### src/rtl/mips_pkg.sv
// Shared MIPS pipeline definitions: branch-kind encodings, default
// PC constants and PC-sequencer state encodings.
package mips_pkg;

  typedef enum logic [2:0] {
    BR_BEQ  = 3'd0,
    BR_BNE  = 3'd1,
    BR_BLEZ = 3'd2,
    BR_BGTZ = 3'd3,
    BR_BLTZ = 3'd4,
    BR_BGEZ = 3'd5
  } br_kind_e;

  localparam logic [31:0] RESET_PC_DEFAULT = 32'h0000_3000;
  localparam logic [31:0] EXC_PC_DEFAULT   = 32'h0000_4180;

  typedef enum logic {
    ST_IDLE = 1'b0,
    ST_HOLD = 1'b1
  } pcs_state_e;

endpackage

### src/rtl/branch_cond.sv
// D-stage branch condition evaluator (six MIPS conditional kinds).
// Purely combinational; kinds 6 and 7 never take.
module branch_cond
  import mips_pkg::*;
#(
  parameter int unsigned XLEN = 32
) (
  input  logic [XLEN-1:0] rs_val,
  input  logic [XLEN-1:0] rt_val,
  input  logic [2:0]      br_kind,
  output logic            br_taken
);

  logic rs_zero;
  logic rs_neg;

  assign rs_zero = (rs_val == '0);
  assign rs_neg  = rs_val[XLEN-1];

  // Select the condition for the requested kind; signed tests use the sign bit.
  always_comb begin
    br_taken = 1'b0;
    case (br_kind)
      BR_BEQ:  br_taken = (rs_val == rt_val);
      BR_BNE:  br_taken = (rs_val != rt_val);
      BR_BLEZ: br_taken = rs_neg || rs_zero;
      BR_BGTZ: br_taken = !rs_neg && !rs_zero;
      BR_BLTZ: br_taken = rs_neg;
      BR_BGEZ: br_taken = !rs_neg;
      default: br_taken = 1'b0;
    endcase
  end

endmodule

### src/rtl/pc_sequencer.sv
// Fetch-stage program counter for the 5-stage MIPS pipeline.
// Resolves exception/eret/jr/j/branch redirects into the next fetch PC and
// latches a D-stage redirect that arrives while instruction memory stalls.
// Optional macro PC_ALIGN_CHECK_EN builds the registered fetch_exc flag.
module pc_sequencer
  import mips_pkg::*;
#(
  parameter int unsigned     XLEN      = 32,
  parameter logic [XLEN-1:0] RESET_PC  = XLEN'(RESET_PC_DEFAULT),
  parameter logic [XLEN-1:0] EXC_PC    = XLEN'(EXC_PC_DEFAULT),
  parameter logic [XLEN-1:0] IMEM_BASE = XLEN'(32'h0000_3000),
  parameter logic [XLEN-1:0] IMEM_TOP  = XLEN'(32'h0000_6FFC)
) (
  input  logic            clk,
  input  logic            reset,
  input  logic            stall,
  input  logic            imem_ready,
  input  logic            br_valid,
  input  logic [2:0]      br_kind,
  input  logic [XLEN-1:0] rs_val,
  input  logic [XLEN-1:0] rt_val,
  input  logic [XLEN-1:0] pc_d,
  input  logic [15:0]     imm16,
  input  logic            j_valid,
  input  logic [25:0]     j_index,
  input  logic            jr_valid,
  input  logic [XLEN-1:0] jr_target,
  input  logic            exc_req,
  input  logic            eret_req,
  input  logic [XLEN-1:0] epc,
  output logic [XLEN-1:0] pc,
  output logic [XLEN-1:0] pc4,
  output logic            br_taken,
  output logic            redirect_pending,
  output logic            fetch_exc
);

  pcs_state_e      state_q, state_d;
  logic [XLEN-1:0] fpc_q, fpc_d;
  logic [XLEN-1:0] pend_q, pend_d;
  logic            tag_q, tag_d;          // pending entry came from M (exc/eret)
  logic            pend_exc_q, pend_exc_d;  // pending entry is an exception entry

  logic            adv;
  logic            d_redir;
  logic [XLEN-1:0] d_tgt;
  logic [XLEN-1:0] br_tgt;
  logic [XLEN-1:0] j_tgt;
  logic [XLEN-1:0] m_tgt;
  logic            pc_ld;
  logic            pc_ld_exc;

  branch_cond #(.XLEN(XLEN)) u_branch_cond (
    .rs_val   (rs_val),
    .rt_val   (rt_val),
    .br_kind  (br_kind),
    .br_taken (br_taken)
  );

  assign adv    = !stall && imem_ready;
  assign pc4    = fpc_q + XLEN'(4);
  assign br_tgt = pc_d + XLEN'(4) + {{(XLEN-18){imm16[15]}}, imm16, 2'b00};
  assign j_tgt  = {pc_d[XLEN-1:28], j_index, 2'b00};
  assign m_tgt  = exc_req ? EXC_PC : epc;

  assign pc               = fpc_q;
  assign redirect_pending = (state_q == ST_HOLD);

  // Pick the D-stage redirect target, jr before j before branch.
  always_comb begin
    d_redir = jr_valid || j_valid || (br_valid && br_taken);
    d_tgt   = br_tgt;
    if (jr_valid)     d_tgt = jr_target;
    else if (j_valid) d_tgt = j_tgt;
  end

  // Next PC and pending-redirect bookkeeping.
  // A tagged (M-stage) pending entry outranks fresh exc/eret requests, and
  // eret with imem_ready=0 is latched the same way as an exception so it is
  // never dropped.
  always_comb begin
    state_d    = state_q;
    fpc_d      = fpc_q;
    pend_d     = pend_q;
    tag_d      = tag_q;
    pend_exc_d = pend_exc_q;
    pc_ld      = 1'b0;
    pc_ld_exc  = 1'b0;
    if (state_q == ST_HOLD && tag_q) begin
      if (imem_ready) begin
        fpc_d     = pend_q;
        pc_ld     = 1'b1;
        pc_ld_exc = pend_exc_q;
        state_d   = ST_IDLE;
        tag_d     = 1'b0;
      end
    end else if (exc_req || eret_req) begin
      if (imem_ready) begin
        fpc_d     = m_tgt;
        pc_ld     = 1'b1;
        pc_ld_exc = exc_req;
        state_d   = ST_IDLE;
        tag_d     = 1'b0;
      end else begin
        pend_d     = m_tgt;
        tag_d      = 1'b1;
        pend_exc_d = exc_req;
        state_d    = ST_HOLD;
      end
    end else if (state_q == ST_HOLD) begin
      if (adv) begin
        fpc_d   = pend_q;
        pc_ld   = 1'b1;
        state_d = ST_IDLE;
      end
    end else if (adv) begin
      fpc_d = d_redir ? d_tgt : pc4;
      pc_ld = 1'b1;
    end else if (!stall && d_redir) begin
      pend_d     = d_tgt;
      tag_d      = 1'b0;
      pend_exc_d = 1'b0;
      state_d    = ST_HOLD;
    end
  end

  // State, PC and pending registers.
  always_ff @(posedge clk) begin
    if (reset) begin
      state_q    <= ST_IDLE;
      fpc_q      <= RESET_PC;
      pend_q     <= '0;
      tag_q      <= 1'b0;
      pend_exc_q <= 1'b0;
    end else begin
      state_q    <= state_d;
      fpc_q      <= fpc_d;
      pend_q     <= pend_d;
      tag_q      <= tag_d;
      pend_exc_q <= pend_exc_d;
    end
  end

`ifdef PC_ALIGN_CHECK_EN
  logic fexc_q, fexc_d;

  function automatic logic bad_fetch(input logic [XLEN-1:0] a);
    return (a[1:0] != 2'b00) || (a < IMEM_BASE) || (a > IMEM_TOP);
  endfunction

  // Re-evaluate the fetch check whenever the PC loads; exception entry clears it.
  always_comb begin
    fexc_d = fexc_q;
    if (pc_ld) fexc_d = pc_ld_exc ? 1'b0 : bad_fetch(fpc_d);
  end

  // Fetch-exception flag register.
  always_ff @(posedge clk) begin
    if (reset) fexc_q <= 1'b0;
    else       fexc_q <= fexc_d;
  end

  assign fetch_exc = fexc_q;
`else
  logic unused_chk;
  assign unused_chk = ^{pc_ld, pc_ld_exc, IMEM_BASE, IMEM_TOP};
  assign fetch_exc  = 1'b0;
`endif

endmodule

### config.mk
export PLATFORM = ihp-sg13g2
export DESIGN_NAME = pc_sequencer
export DESIGN_NICKNAME = d
export VERILOG_FILES = /design/src/rtl/mips_pkg.sv /design/src/rtl/branch_cond.sv /design/src/rtl/pc_sequencer.sv
export SDC_FILE = /design/constraint.sdc
export NUM_CORES = 1
export LEC_CHECK = 0
export BUFFER_PORTS_ARGS = -buffer_cell sg13g2_buf_2
export CAP_MARGIN = 0
export CORE_MARGIN = 35
export CORE_UTILIZATION = 42
export DETAILED_ROUTE_END_ITERATION = 6
export PLACE_DENSITY = 0.66
export REMOVE_ABC_BUFFERS = 1
export SKIP_LAST_GASP = 1
export SLEW_MARGIN = 20
export SYNTH_ARGS = -nofsm -noshare
export SYNTH_HDL_FRONTEND = slang
export SYNTH_SLANG_ARGS = --single-unit
### constraint.sdc
create_clock -name clk -period 6.8 [get_ports clk]
set_input_delay 1.36 -clock clk [delete_from_list [all_inputs] [get_ports clk]]
set_output_delay 1.36 -clock clk [all_outputs]
set_load 0.02 [all_outputs]
After elaboration in Yosys (flattened, before gate mapping) --
Index checks and enable logic that the tools add are counted.
Storage, ports and cells: register bits after elaboration 66, latch bits 0, RAM bits 0, memory bits (read-only) 0, output and inout port bits 67, logic and storage cells 72, memories 0
Cells by class: $add $sub $neg 3, multipliers 0, div/mod/pow operators 0, order comparisons 0, eq/ne operators 14, shifts and indexed selects 0, multiplexer cells 30, bitwise gates (word level) 1, reductions and logical operators 20
Operator list (number):
- $mux W32 | 16
- $add A32 B3 Y32 const B | 2
- $add A32 B32 Y32 | 1
- $eq A32 B32 Y1 | 1
- $logic_not A32 Y1 | 1
- $ne A32 B32 Y1 | 1
- $mux W1 | 13
- $eq A3 B2 Y1 const B | 2
- $eq A3 B3 Y1 const B | 2
- $ne A2 B2 Y1 const B | 3
- $ne A3 B1 Y1 const B | 2
- $pmux W1 S6 | 1
- $reduce_bool A3 Y1 | 2
- $logic_and A1 B1 Y1 | 5
- $reduce_and A5 Y1 | 1
- $logic_or A1 B1 Y1 | 4
- $ne A2 B1 Y1 const B | 2
- $reduce_and A4 Y1 | 1
- $eq A3 B1 Y1 const B | 1
- $logic_not A1 Y1 | 3
- $logic_not A3 Y1 | 1
- $reduce_and A3 Y1 | 1
- $reduce_bool A2 Y1 | 1
- $not A1 Y1 | 1

Depth between registers and ports, before layout --
Gate-level depths: netlist of run 1.
word-level depth 12, gate-level depth with buffers 14, gate-level depth less buffers 10

Hierarchy --
From an unflattened synthesis of run 1, not the netlist that was laid out.
Unflattened totals: cell total of the unflattened synthesis 1191, area total of the unflattened synthesis 14362.7 µm²
By module, submodules not included:
- pc_sequencer | instances 1, cells each 1121, area an instance 13511.7 µm², seq. area each 3233.3 µm²
- branch_cond | instances 1, cells each 70, area an instance 851.0 µm², seq. area each 0.0 µm²

Least setup slack after synthesis of run 1 --
OpenSTA, ideal clock, no wires.
kind input to output, start point input port rs_val[26], end point output port br_taken, data arrival time 2.145 ns, required time 5.440 ns, slack 3.295 ns, stages 6, buffers on the path 0, path through xor2_1 -> nor4_1 -> nand4_1 -> nor3_1 -> mux2_1 -> nand2_1
Between the ends: cells in the longest elaborated chain, start to end 4, elaborated cells on any way between the ends 7
Ends and longest elaborated chain:
- from (decl) | line pc_sequencer.sv:20 | input logic [XLEN-1:0] rs_val,
- $logic_not A32 Y1 | line branch_cond.sv:17 | assign rs_zero = (rs_val == '0);
- $logic_not A1 Y1 | line branch_cond.sv:27 | BR_BGTZ: br_taken = !rs_neg && !rs_zero;
- $logic_and A1 B1 Y1 | line branch_cond.sv:27
- $pmux W1 S6 * | line branch_cond.sv:23 | case (br_kind)
- to (decl) | line pc_sequencer.sv:33 | output logic br_taken,
Mark *: on every way between the ends. The rest lies on a longest branch, timed or not.

Worst setup path in the final report of run 1 --
start point register fpc_q[4], in the netlist pc[4], end point output port pc4[30]
Between the ends: cells in the longest elaborated chain, start to end 1
Ends and longest elaborated chain:
- from (decl) | line pc_sequencer.sv:39 | logic [XLEN-1:0] fpc_q, fpc_d;
- from (signal assigned) | line pc_sequencer.sv:137 | fpc_q <= fpc_d;
- $add A32 B3 Y32 | line pc_sequencer.sv:61 | assign pc4 = fpc_q + XLEN'(4);
- to (decl) | line pc_sequencer.sv:32 | output logic [XLEN-1:0] pc4,
No other way between the ends.

==> impl_metrics.env, run 1 <==
export IMPL_status="finished with violations"
export IMPL_violations="max-fanout violations"
export IMPL_rr_startpoint="pc[4]"
export IMPL_netlist_area_sq_um=14600
export IMPL_syn_area_per_cell_sq_um=12.1
export IMPL_clk_pin_slew_ps=30
export IMPL_cts_resized=0
export IMPL_worstSetupEndpointType="output pin"
export IMPL_port_buffer_count=279
export IMPL_route_detailed_drc=0
export IMPL_fin_setup_tns_ps=0
export IMPL_cts_root_buf="buf_8"
export IMPL_drtPass1Iterations=5
export IMPL_die_height_um=257
export IMPL_power_switching_mw=0.395
export IMPL_dieArea_sq_um=65900
export IMPL_grt_util_all_layers_pct=10.6
export IMPL_n_tap_cell=0
export IMPL_cts_tree="built"
export IMPL_start_util_pct=43.3
export IMPL_intPower_mw=1.06
export IMPL_seqPwrFrac_pct=39.6
export IMPL_crit_fanout=6
export IMPL_ios=281
export IMPL_grt_setup_unrepaired="no"
export IMPL_grt_pass1_vias=9996
export IMPL_period_share_pct=57.6
export IMPL_rows=48
export IMPL_synth_common_cells="o21ai_1, nand2_1, nor2_1"
export IMPL_endpoint="pc4[30]"
export IMPL_critPathArrivalTime_ps=2560
export IMPL_min_delay_path_depth=2
export IMPL_syn_inst=1212
export IMPL_p_per_area_nw_per_um2=80.4
export IMPL_crit_required_ps=5440
export IMPL_grt_pass1_wl_um=77000
export IMPL_cts_hold_buf=0
export IMPL_r2r_cells=10
export IMPL_drv_slew=0
export IMPL_core_area_sq_um=33800
export IMPL_ant_nets=0
export IMPL_antenna_found_initial=0
export IMPL_r2r_end="pc[30]"
export IMPL_yosysTopAreaCell="dfrbpq_1"
export IMPL_critPathLaunch="pc[4]"
export IMPL_routed_wl_um=54300
export IMPL_gp_congestion=0.567
export IMPL_p_leak_nw=1050
export IMPL_clkPwrFrac_pct=35.3
export IMPL_synth_top_area_share_pct=22.1
export IMPL_yosys_warnings=1
export IMPL_placed_area_sq_um=17300
export IMPL_skew_ps=4.97
export IMPL_synth_flop_cell="dfrbpq_1"
export IMPL_yosys_top_cells_area="dfrbpq_1, o21ai_1, xnor2_1, xor2_1, a21oi_1"
export IMPL_insertion_delay_ps=300
export IMPL_ir_worst_vdd_uv=1870
export IMPL_die_w_um=257
export IMPL_start_kind="register"
export IMPL_grt_max_degree=17
export IMPL_cts_made_buffers=17
export IMPL_stdcell_area_sq_um=18200
export IMPL_final_hold_viol_count=0
export IMPL_drv_fanout=1
export IMPL_overflow=0
export IMPL_drt_iter0_markers=671
export IMPL_syn2layout_area_growth_pct=24.1
export IMPL_cts_setup_buffers=0
export IMPL_worstMarginPinSlew_ps=706
export IMPL_final_setup_viol_count=0
export IMPL_synth_seq_area_share_pct=22.1
export IMPL_num_fill_cells=2083
export IMPL_nets=1762
export IMPL_ys_ff_latch=66
export IMPL_clock_sinks=66
export IMPL_fmax_mhz=255
export IMPL_period_minus_slack_ps=3920
export IMPL_via_per_inst=6.42
export IMPL_drv_cap=0
export IMPL_drive_gt1_share_pct=19.4
export IMPL_swShare_pct=27.1
export IMPL_ys_types=36
export IMPL_yosysMostFrequentCell="o21ai_1"
export IMPL_n_antenna_cell=0
export IMPL_wl_per_cell_um=34.8
export IMPL_reg2reg_slack_ps=4300
export IMPL_htreeDepth=4
export IMPL_relSlewSlack_pct=71.8
export IMPL_vias=10000
export IMPL_critPathKind="reg2out"
export IMPL_dpl_hpwl_um=46700
export IMPL_min_path_type="reg2reg"
export IMPL_clockBufferDepth=2
export IMPL_power_frac_comb_pct=25.2
-- flip-flops by register name, indices dropped and copies added (netlist names) --
name              count
redirect_pending      1
pc                   32
tag_q                 1
pend_q               32
-- final cells by class --
| class | count | area, sq um | area share (%) |
|---|---|---|---|
| Clock buffer | 17 | 749 | 4.13 |
| Clock inverter | 14 | 76.2 | 0.420 |
| Inverter | 51 | 278 | 1.53 |
| Multi-Input combinational cell | 981 | 10200 | 56.1 |
| Sequential cell | 66 | 3230 | 17.8 |
| Tie cell | 67 | 486 | 2.68 |
| Timing Repair Buffer | 364 | 3150 | 17.3 |
-- cell usage in the layout, fill, tap and decap left out, types with 3 or more instances in the layout --
master | synthesis | final
inv_1 | 51 | 65
nor2b_1 | 9 | 9
o21ai_1 | 125 | 125
mux2_1 | 35 | 35
a22oi_1 | 34 | 34
nor2_1 | 94 | 94
a221oi_1 | 48 | 48
nor3_1 | 59 | 59
nand2b_1 | 31 | 31
nor4_1 | 30 | 30
or4_1 | 5 | 5
nand4_1 | 28 | 28
or2_1 | 13 | 13
a21o_1 | 23 | 23
nand3b_1 | 11 | 11
tiehi | 1 | 66
and3_1 | 16 | 16
and2_1 | 41 | 41
a21oi_1 | 84 | 84
or3_1 | 7 | 7
and4_1 | 3 | 3
buf_1 | 84 | 85
buf_2 | 23 | 279
xnor2_1 | 57 | 57
nand2_1 | 99 | 99
xor2_1 | 56 | 56
nand3_1 | 67 | 67
dfrbpq_1 | 66 | 66
buf_16 | 0 | 16
-- stage by stage --
step	utilization (%)	setup WS, ps	hold WS, ps	power (mW)	cells
after floorplan	-	2860	263	0.776	1165
after global placement	51.3	2920	276	0.941	1529
after detailed placement	51.3	2900	291	0.945	1529
after CTS	53.8	2840	299	1.46	1560
after global routing	53.8	2630	318	1.52	1560
final	53.8	2880	302	1.46	1560
-- kinds of logic (layout without fill, tap and decap cells) --
kind of cell    Yosys count  in the layout  share of synthesized area [%]
compound gates          316            316                           22.4
mux                      35             35                           4.34
simple gates            517            517                           31.7
other cells               2             67                         0.0992
flops                    66             66                           22.1
buf+inv                 163            446                           8.17
xor+xnor                113            113                           11.2
-- power groups by stage --
| stage | clock (mW) | combinational (mW) | sequential (mW) |
|---|---|---|---|
| finish | 0.515 | 0.368 | 0.578 |
| floorplan | 0 | 0.191 | 0.585 |
| detailed placement | 0 | 0.363 | 0.582 |
| global placement | 0 | 0.360 | 0.581 |
| CTS | 0.516 | 0.365 | 0.577 |
| global route | 0.535 | 0.402 | 0.580 |
-- routing by layer --
layer,wire length [um],global-route usage [%]
Metal5,90,0
Metal3,24200,16.9
Metal4,2920,0.449
Metal2,27100,25.8
-- worst min-delay path by stage --
stage                from          to  slack, ps
3_5_place_dp   pend_q[23]  pend_q[23]        290
3_3_place_gp   pend_q[10]  pend_q[10]        280
2_1_floorplan  pend_q[10]  pend_q[10]        260
6_report       pend_q[23]  pend_q[23]        300
4_1_cts        pend_q[23]  pend_q[23]        300
5_1_grt             pc[1]       pc[1]        320
-- worst max-delay path: stages, from the launching register on --
cell	delay, ps
dfrbpq_1	250
nand4_1	260
nor4_2	350
nand3_1	410
or4_1	300
nor2_1	140
and2_1	140
nand2_1	70
xnor2_1	180
buf_2	160
Note: power is estimated with default switching activity, not from simulation.
==> run 2, diff against run 1 <==
--- a/config.mk
+++ b/config.mk
@@ -5,12 +5,13 @@
 export SDC_FILE = /design/constraint.sdc
 export NUM_CORES = 1
 export LEC_CHECK = 0
+export ABC_AREA = 1
 export BUFFER_PORTS_ARGS = -buffer_cell sg13g2_buf_2
 export CAP_MARGIN = 0
 export CORE_MARGIN = 35
 export CORE_UTILIZATION = 42
 export DETAILED_ROUTE_END_ITERATION = 6
-export PLACE_DENSITY = 0.66
+export PLACE_DENSITY = 0.7
 export REMOVE_ABC_BUFFERS = 1
 export SKIP_LAST_GASP = 1
 export SLEW_MARGIN = 20
==> constraint.sdc (replaced) <==
create_clock -name clk -period 3.5 [get_ports clk]
set_input_delay 0.7 -clock clk [delete_from_list [all_inputs] [get_ports clk]]
set_output_delay 0.7 -clock clk [all_outputs]
set_load 0.02 [all_outputs]
==> impl_metrics.env, run 2 <==
export IMPL_status="finished with violations"
export IMPL_violations="max-fanout violations"
export IMPL_skew_ps=4.20
export IMPL_netlist_area_sq_um=12800
export IMPL_swShare_pct=25.7
export IMPL_yosys_top_cells_area="dfrbpq_1, nand2_1, a21oi_1, o21ai_1, xor2_1"
export IMPL_die_w_um=244
export IMPL_stdcell_area_sq_um=16900
export IMPL_critPathMaxStageDelay_ps=200
export IMPL_critPathLaunch="pc[3]"
export IMPL_synth_seq_area_share_pct=25.3
export IMPL_routed_top_layer="Metal4"
export IMPL_placed_area_sq_um=15800
export IMPL_p_per_area_nw_per_um2=162
export IMPL_worstSetupEndpointType="output pin"
export IMPL_dr_wl_metal4_um=1260
export IMPL_n_antenna_cell=0
export IMPL_p_leak_nw=872
export IMPL_syn2layout_area_growth_pct=31.9
export IMPL_dieArea_sq_um=59800
export IMPL_clock_sinks=66
export IMPL_syn_area_per_cell_sq_um=11.4
export IMPL_min_path_type="reg2reg"
export IMPL_relSlewSlack_pct=79.0
export IMPL_intPower_mw=2.03
export IMPL_critPathKind="reg2out"
export IMPL_crit_required_ps=2800
export IMPL_grt_util_all_layers_pct=9.36
export IMPL_period_share_pct=96.6
export IMPL_most_common_layout_cells="buf_2, nand2_1, a21oi_1, o21ai_1, buf_1"
export IMPL_grt_max_degree=17
export IMPL_ys_types=32
export IMPL_power_switching_mw=0.703
export IMPL_clk_pin_slew_ps=30
export IMPL_seqPwrFrac_pct=40.7
export IMPL_vias=8648
export IMPL_drv_cap=0
export IMPL_ant_nets=0
export IMPL_drv_slew=0
export IMPL_ys_ff_latch=66
export IMPL_yosysTopAreaCell="dfrbpq_1"
export IMPL_drt_iter0_markers=437
export IMPL_routed_wl_um=43600
export IMPL_die_height_um=244
export IMPL_fin_total_pwr_mw=2.74
export IMPL_yosysMostFrequentCell="nand2_1"
export IMPL_ir_worst_vdd_uv=9140
export IMPL_port_buffer_count=279
export IMPL_rows=45
export IMPL_grt_setup_unrepaired="yes"
export IMPL_start_util_pct=43.1
export IMPL_endpoint="pc4[31]"
export IMPL_drive_gt1_share_pct=21.7
export IMPL_dpl_hpwl_um=37500
export IMPL_drv_fanout=1
export IMPL_yosys_warnings=1
export IMPL_period_minus_slack_ps=3380
export IMPL_rr_startpoint="pc[3]"
export IMPL_final_setup_viol_count=0
export IMPL_insertion_delay_ps=300
export IMPL_metal2_length_um=21600
export IMPL_cp_slowest_cell="dfrbpq_2"
export IMPL_gp_congestion=0.652
export IMPL_ios=281
export IMPL_cts_root_buf="buf_8"
export IMPL_nets=1745
export IMPL_start_kind="register"
export IMPL_reg2reg_slack_ps=690
export IMPL_power_frac_comb_pct=22.9
export IMPL_crit_fanout=4
export IMPL_final_hold_viol_count=0
export IMPL_via_per_inst=5.60
export IMPL_n_tap_cell=0
export IMPL_htreeDepth=4
export IMPL_r2r_end="pc[30]"
export IMPL_fin_util_pct=56.9
export IMPL_syn_inst=1117
export IMPL_core_area_sq_um=29600
export IMPL_critPathArrivalTime_ps=2680
export IMPL_clockBufferDepth=2
export IMPL_dr_wl_metal3_um=20800
export IMPL_grt_pass1_vias=8676
export IMPL_synth_common_cells="nand2_1, a21oi_1, o21ai_1"
export IMPL_grt_pass1_wl_um=62300
export IMPL_synth_top_area_share_pct=25.3
export IMPL_clkPwrFrac_pct=36.3
export IMPL_worstMarginPinSlew_ps=527
export IMPL_r2r_cells=37
export IMPL_layout_commonest_cell="buf_2"
export IMPL_cts_tree="built"
export IMPL_wl_per_cell_um=28.3
export IMPL_drtPass1Iterations=5
export IMPL_route_detailed_drc=0
export IMPL_cts_made_buffers=17
export IMPL_whs_ps=306
export IMPL_overflow=0
export IMPL_antenna_found_initial=0
export IMPL_fmax_mhz=296
export IMPL_synth_flop_cell="dfrbpq_1"
-- run 2: cell types whose count changed in the layout (fill, tap and decap cells not counted), moves of 25 or more --
cell	delta
nand2_1	+129
a21oi_1	+65
nor3_1	-45
inv_1	+39
and2_1	-37
nor2_1	-37
mux2_1	-35
buf_1	+32
nand4_1	-25
-- run 2: logic make-up (layout without fill, tap and decap cells) --
| logic type | count (synthesis) | in the layout | synth area share (%) |
|---|---|---|---|
| compound gates | 335 | 335 | 25.2 |
| xor+xnor | 101 | 101 | 11.5 |
| buf+inv | 159 | 520 | 8.83 |
| flops | 66 | 66 | 25.3 |
| other cells | 2 | 67 | 0.114 |
| simple gates | 454 | 454 | 29.1 |
-- run 2: final cells by class --
type                    instances  area, sq um
clock buffers                  17          749
clock inverters                14         76.2
fillers                      1814        12800
inverters                      93          515
multi-input cells             890         8410
flip-flops and latches         66         3240
tie cells                      67          486
repair buffers                396         3380
-- run 2: what timing repair did --
item / in CTS / in global routing
gates resized for setup: 2 / 1
setup buffers: 11 / 31
pin swaps: 0 / 4
hold endpoints to repair: 0 / 0
hold buffers: 0 / 0
setup endpoints to repair: 4 / 6
-- run 2: how the worst min path moves through the flow --
| stage | endpoint | startpoint | depth (start not counted) |
|---|---|---|---|
| final | pend_q[0] | pend_q[0] | 2 |
| after global routing | pend_q[0] | pend_q[0] | 2 |
| after CTS | pend_q[0] | pend_q[0] | 2 |
| after detailed placement | pend_q[0] | pend_q[0] | 2 |
| after global placement | pend_q[0] | pend_q[0] | 2 |
| after floorplan | pend_q[0] | pend_q[0] | 2 |
-- run 2: per-stage QoR --
stage               TNS, ps  setup WS (ps)  instances
global placement          0            161       1481
detailed placement        0           79.6       1481
floorplan             -1890           -102       1116
finish                    0            120       1543
CTS                       0           8.01       1523
global route           -361           -146       1543
-- run 2: power groups by stage --
| stage | clock network [mW] | registers, mW | logic (mW) |
|---|---|---|---|
| 2_1_floorplan | 0 | 1.14 | 0.342 |
| 3_3_place_gp | 0 | 1.12 | 0.614 |
| 3_5_place_dp | 0 | 1.12 | 0.621 |
| 4_1_cts | 1.00 | 1.12 | 0.624 |
| 5_1_grt | 1.04 | 1.12 | 0.697 |
| 6_report | 0.995 | 1.12 | 0.628 |
-- run 2: critical path: cells and delay by family, from the launching register on --
| family | cells | cell delay (ps) |
|---|---|---|
| XOR/XNOR | 1 | 100 |
| buffers and inverters | 3 | 210 |
| flip-flops | 1 | 200 |
| AND/OR/NAND/NOR | 27 | 1890 |
-- run 2: per-layer routing --
layer   up-vias  track usage (%)
Metal5        -                0
Metal1     4559                -
Metal2     3883             21.7
Metal3      206             16.2
Metal4        0           0.0656
==> run 3, diff against run 2 <==
--- a/config.mk
+++ b/config.mk
@@ -5,13 +5,12 @@
 export SDC_FILE = /design/constraint.sdc
 export NUM_CORES = 1
 export LEC_CHECK = 0
-export ABC_AREA = 1
 export BUFFER_PORTS_ARGS = -buffer_cell sg13g2_buf_2
 export CAP_MARGIN = 0
 export CORE_MARGIN = 35
 export CORE_UTILIZATION = 42
 export DETAILED_ROUTE_END_ITERATION = 6
-export PLACE_DENSITY = 0.7
+export PLACE_DENSITY = 0.69
 export REMOVE_ABC_BUFFERS = 1
 export SKIP_LAST_GASP = 1
 export SLEW_MARGIN = 20
==> impl_metrics.env, run 3 (synthesis gave the netlist of run 1 again) <==
export IMPL_cp_slowest_cell="nor4_2"
export IMPL_critPathMaxStageDelay_ps=340
export IMPL_fin_util_pct=53.9
export IMPL_syn2layout_area_growth_pct=24.5
export IMPL_whs_ps=295
export IMPL_cts_made_buffers=17
export IMPL_r2r_cells=10
export IMPL_grt_max_degree=17
export IMPL_clk_pin_slew_ps=30
export IMPL_violations="max-fanout violations"
export IMPL_final_setup_viol_count=0
export IMPL_antenna_found_initial=0
export IMPL_cts_hold_buf=0
export IMPL_p_per_area_nw_per_um2=156
export IMPL_n_tap_cell=0
export IMPL_port_buffer_count=279
export IMPL_dieArea_sq_um=65900
export IMPL_grt_pass1_wl_um=77500
export IMPL_period_share_pct=90.2
export IMPL_cp_cell_sequence="nand4_1, nor4_2, nand3_1, or4_1, nor2_1, and2_1, nand2_1, xnor2_1, buf_2"
export IMPL_ir_worst_vdd_uv=13200
export IMPL_htreeDepth=4
export IMPL_via_per_inst=6.54
export IMPL_period_minus_slack_ps=3160
export IMPL_placed_area_sq_um=17400
export IMPL_die_height_um=257
export IMPL_cts_resized=0
export IMPL_num_fill_cells=2134
export IMPL_nets=1770
export IMPL_drive_gt1_share_pct=19.5
export IMPL_fmax_mhz=317
export IMPL_route_detailed_drc=0
export IMPL_layout_commonest_cell="buf_2"
export IMPL_final_hold_viol_count=0
export IMPL_min_delay_path_depth=2
export IMPL_cts_setup_buffers=0
export IMPL_worstSetupEndpointType="output pin"
export IMPL_worstMarginPinSlew_ps=709
export IMPL_overflow=0
export IMPL_grt_util_all_layers_pct=10.6
export IMPL_grt_setup_unrepaired="no"
export IMPL_vias=10300
export IMPL_ios=281
export IMPL_gp_congestion=0.577
export IMPL_fin_setup_tns_ps=0
export IMPL_critPathKind="reg2out"
export IMPL_min_path_type="reg2reg"
export IMPL_crit_required_ps=2800
export IMPL_dpl_hpwl_um=47300
export IMPL_insertion_delay_ps=310
export IMPL_routed_wl_um=55000
export IMPL_drv_cap=0
export IMPL_core_area_sq_um=33800
export IMPL_fin_total_pwr_mw=2.84
export IMPL_clock_sinks=66
export IMPL_cts_root_buf="buf_8"
export IMPL_drt_iter0_markers=773
export IMPL_n_antenna_cell=0
export IMPL_status="finished with violations"
export IMPL_rows=48
export IMPL_ant_nets=0
export IMPL_cts_tree="built"
export IMPL_drv_slew=0
export IMPL_die_w_um=257
export IMPL_most_common_layout_cells="buf_2, o21ai_1, nand2_1, nor2_1, buf_1"
export IMPL_start_util_pct=43.3
export IMPL_drtPass1Iterations=5
export IMPL_stdcell_area_sq_um=18200
export IMPL_relSlewSlack_pct=71.7
export IMPL_p_leak_nw=1040
export IMPL_crit_fanout=6
export IMPL_drv_fanout=1
export IMPL_clockBufferDepth=2
export IMPL_wl_per_cell_um=35.1
export IMPL_critPathArrivalTime_ps=2460
export IMPL_skew_ps=12.4
export IMPL_grt_pass1_vias=10000
export IMPL_start_kind="register"
[run 3: changes by cell type in the layout (fill, tap and decap cells not counted), moves of 25 or more]
cell / change
buf_1: -28
nor2_1: +37
mux2_1: +35
inv_1: -39
nand4_1: +25
a21oi_1: -65
nor3_1: +45
and2_1: +37
nand2_1: -129
[run 3: report_power, final]
group / switching, mW / internal, mW
Combinational: 0.435 / 0.288
Sequential: 0.0373 / 1.09
Clock: 0.299 / 0.696
Total: 0.771 / 2.07
[run 3: worst paths after layout]
kind | from | endpoint | slack (ps)
max | pc[4] | pc4[30] | 340
min | pend_q[10] | pend_q[10] | 290
max reg2reg | pc[4] | pc[30] | 1080
min reg2reg | pend_q[10] | pend_q[10] | 290
[run 3: routing by layer]
metal | up-vias | routed length [um] | track usage [%]
Metal5 | - | 12 | 0
Metal4 | 2 | 3700 | 0.573
Metal3 | 454 | 24000 | 16.8
Metal2 | 4830 | 27200 | 26.2
Metal1 | 4972 | - | -
[run 3: cell type report]
cell class                 count  area (sq um)  area share (%)
tie                           67           486            2.67
clock buffer                  17           749            4.11
timing repair buffer         372          3210            17.6
clock inverter                14          76.2           0.418
sequential                    66          3230            17.7
inverter                      51           278            1.52
multi-input combinational    981         10200            55.9
[run 3: through the flow]
| step | std cells | setup slack, ps |
|---|---|---|
| after global placement | 1537 | 567 |
| after global routing | 1568 | 112 |
| final | 1568 | 344 |
| after floorplan | 1165 | 216 |
| after CTS | 1568 | 351 |
| after detailed placement | 1537 | 461 |
[run 3: critical path, delay by kind of cell (launching register included)]
kind | cells | cell delay (ps)
XOR/XNOR | 1 | 200
flip-flops | 1 | 260
buffers and inverters | 1 | 170
AND/OR/NAND/NOR | 7 | 1520
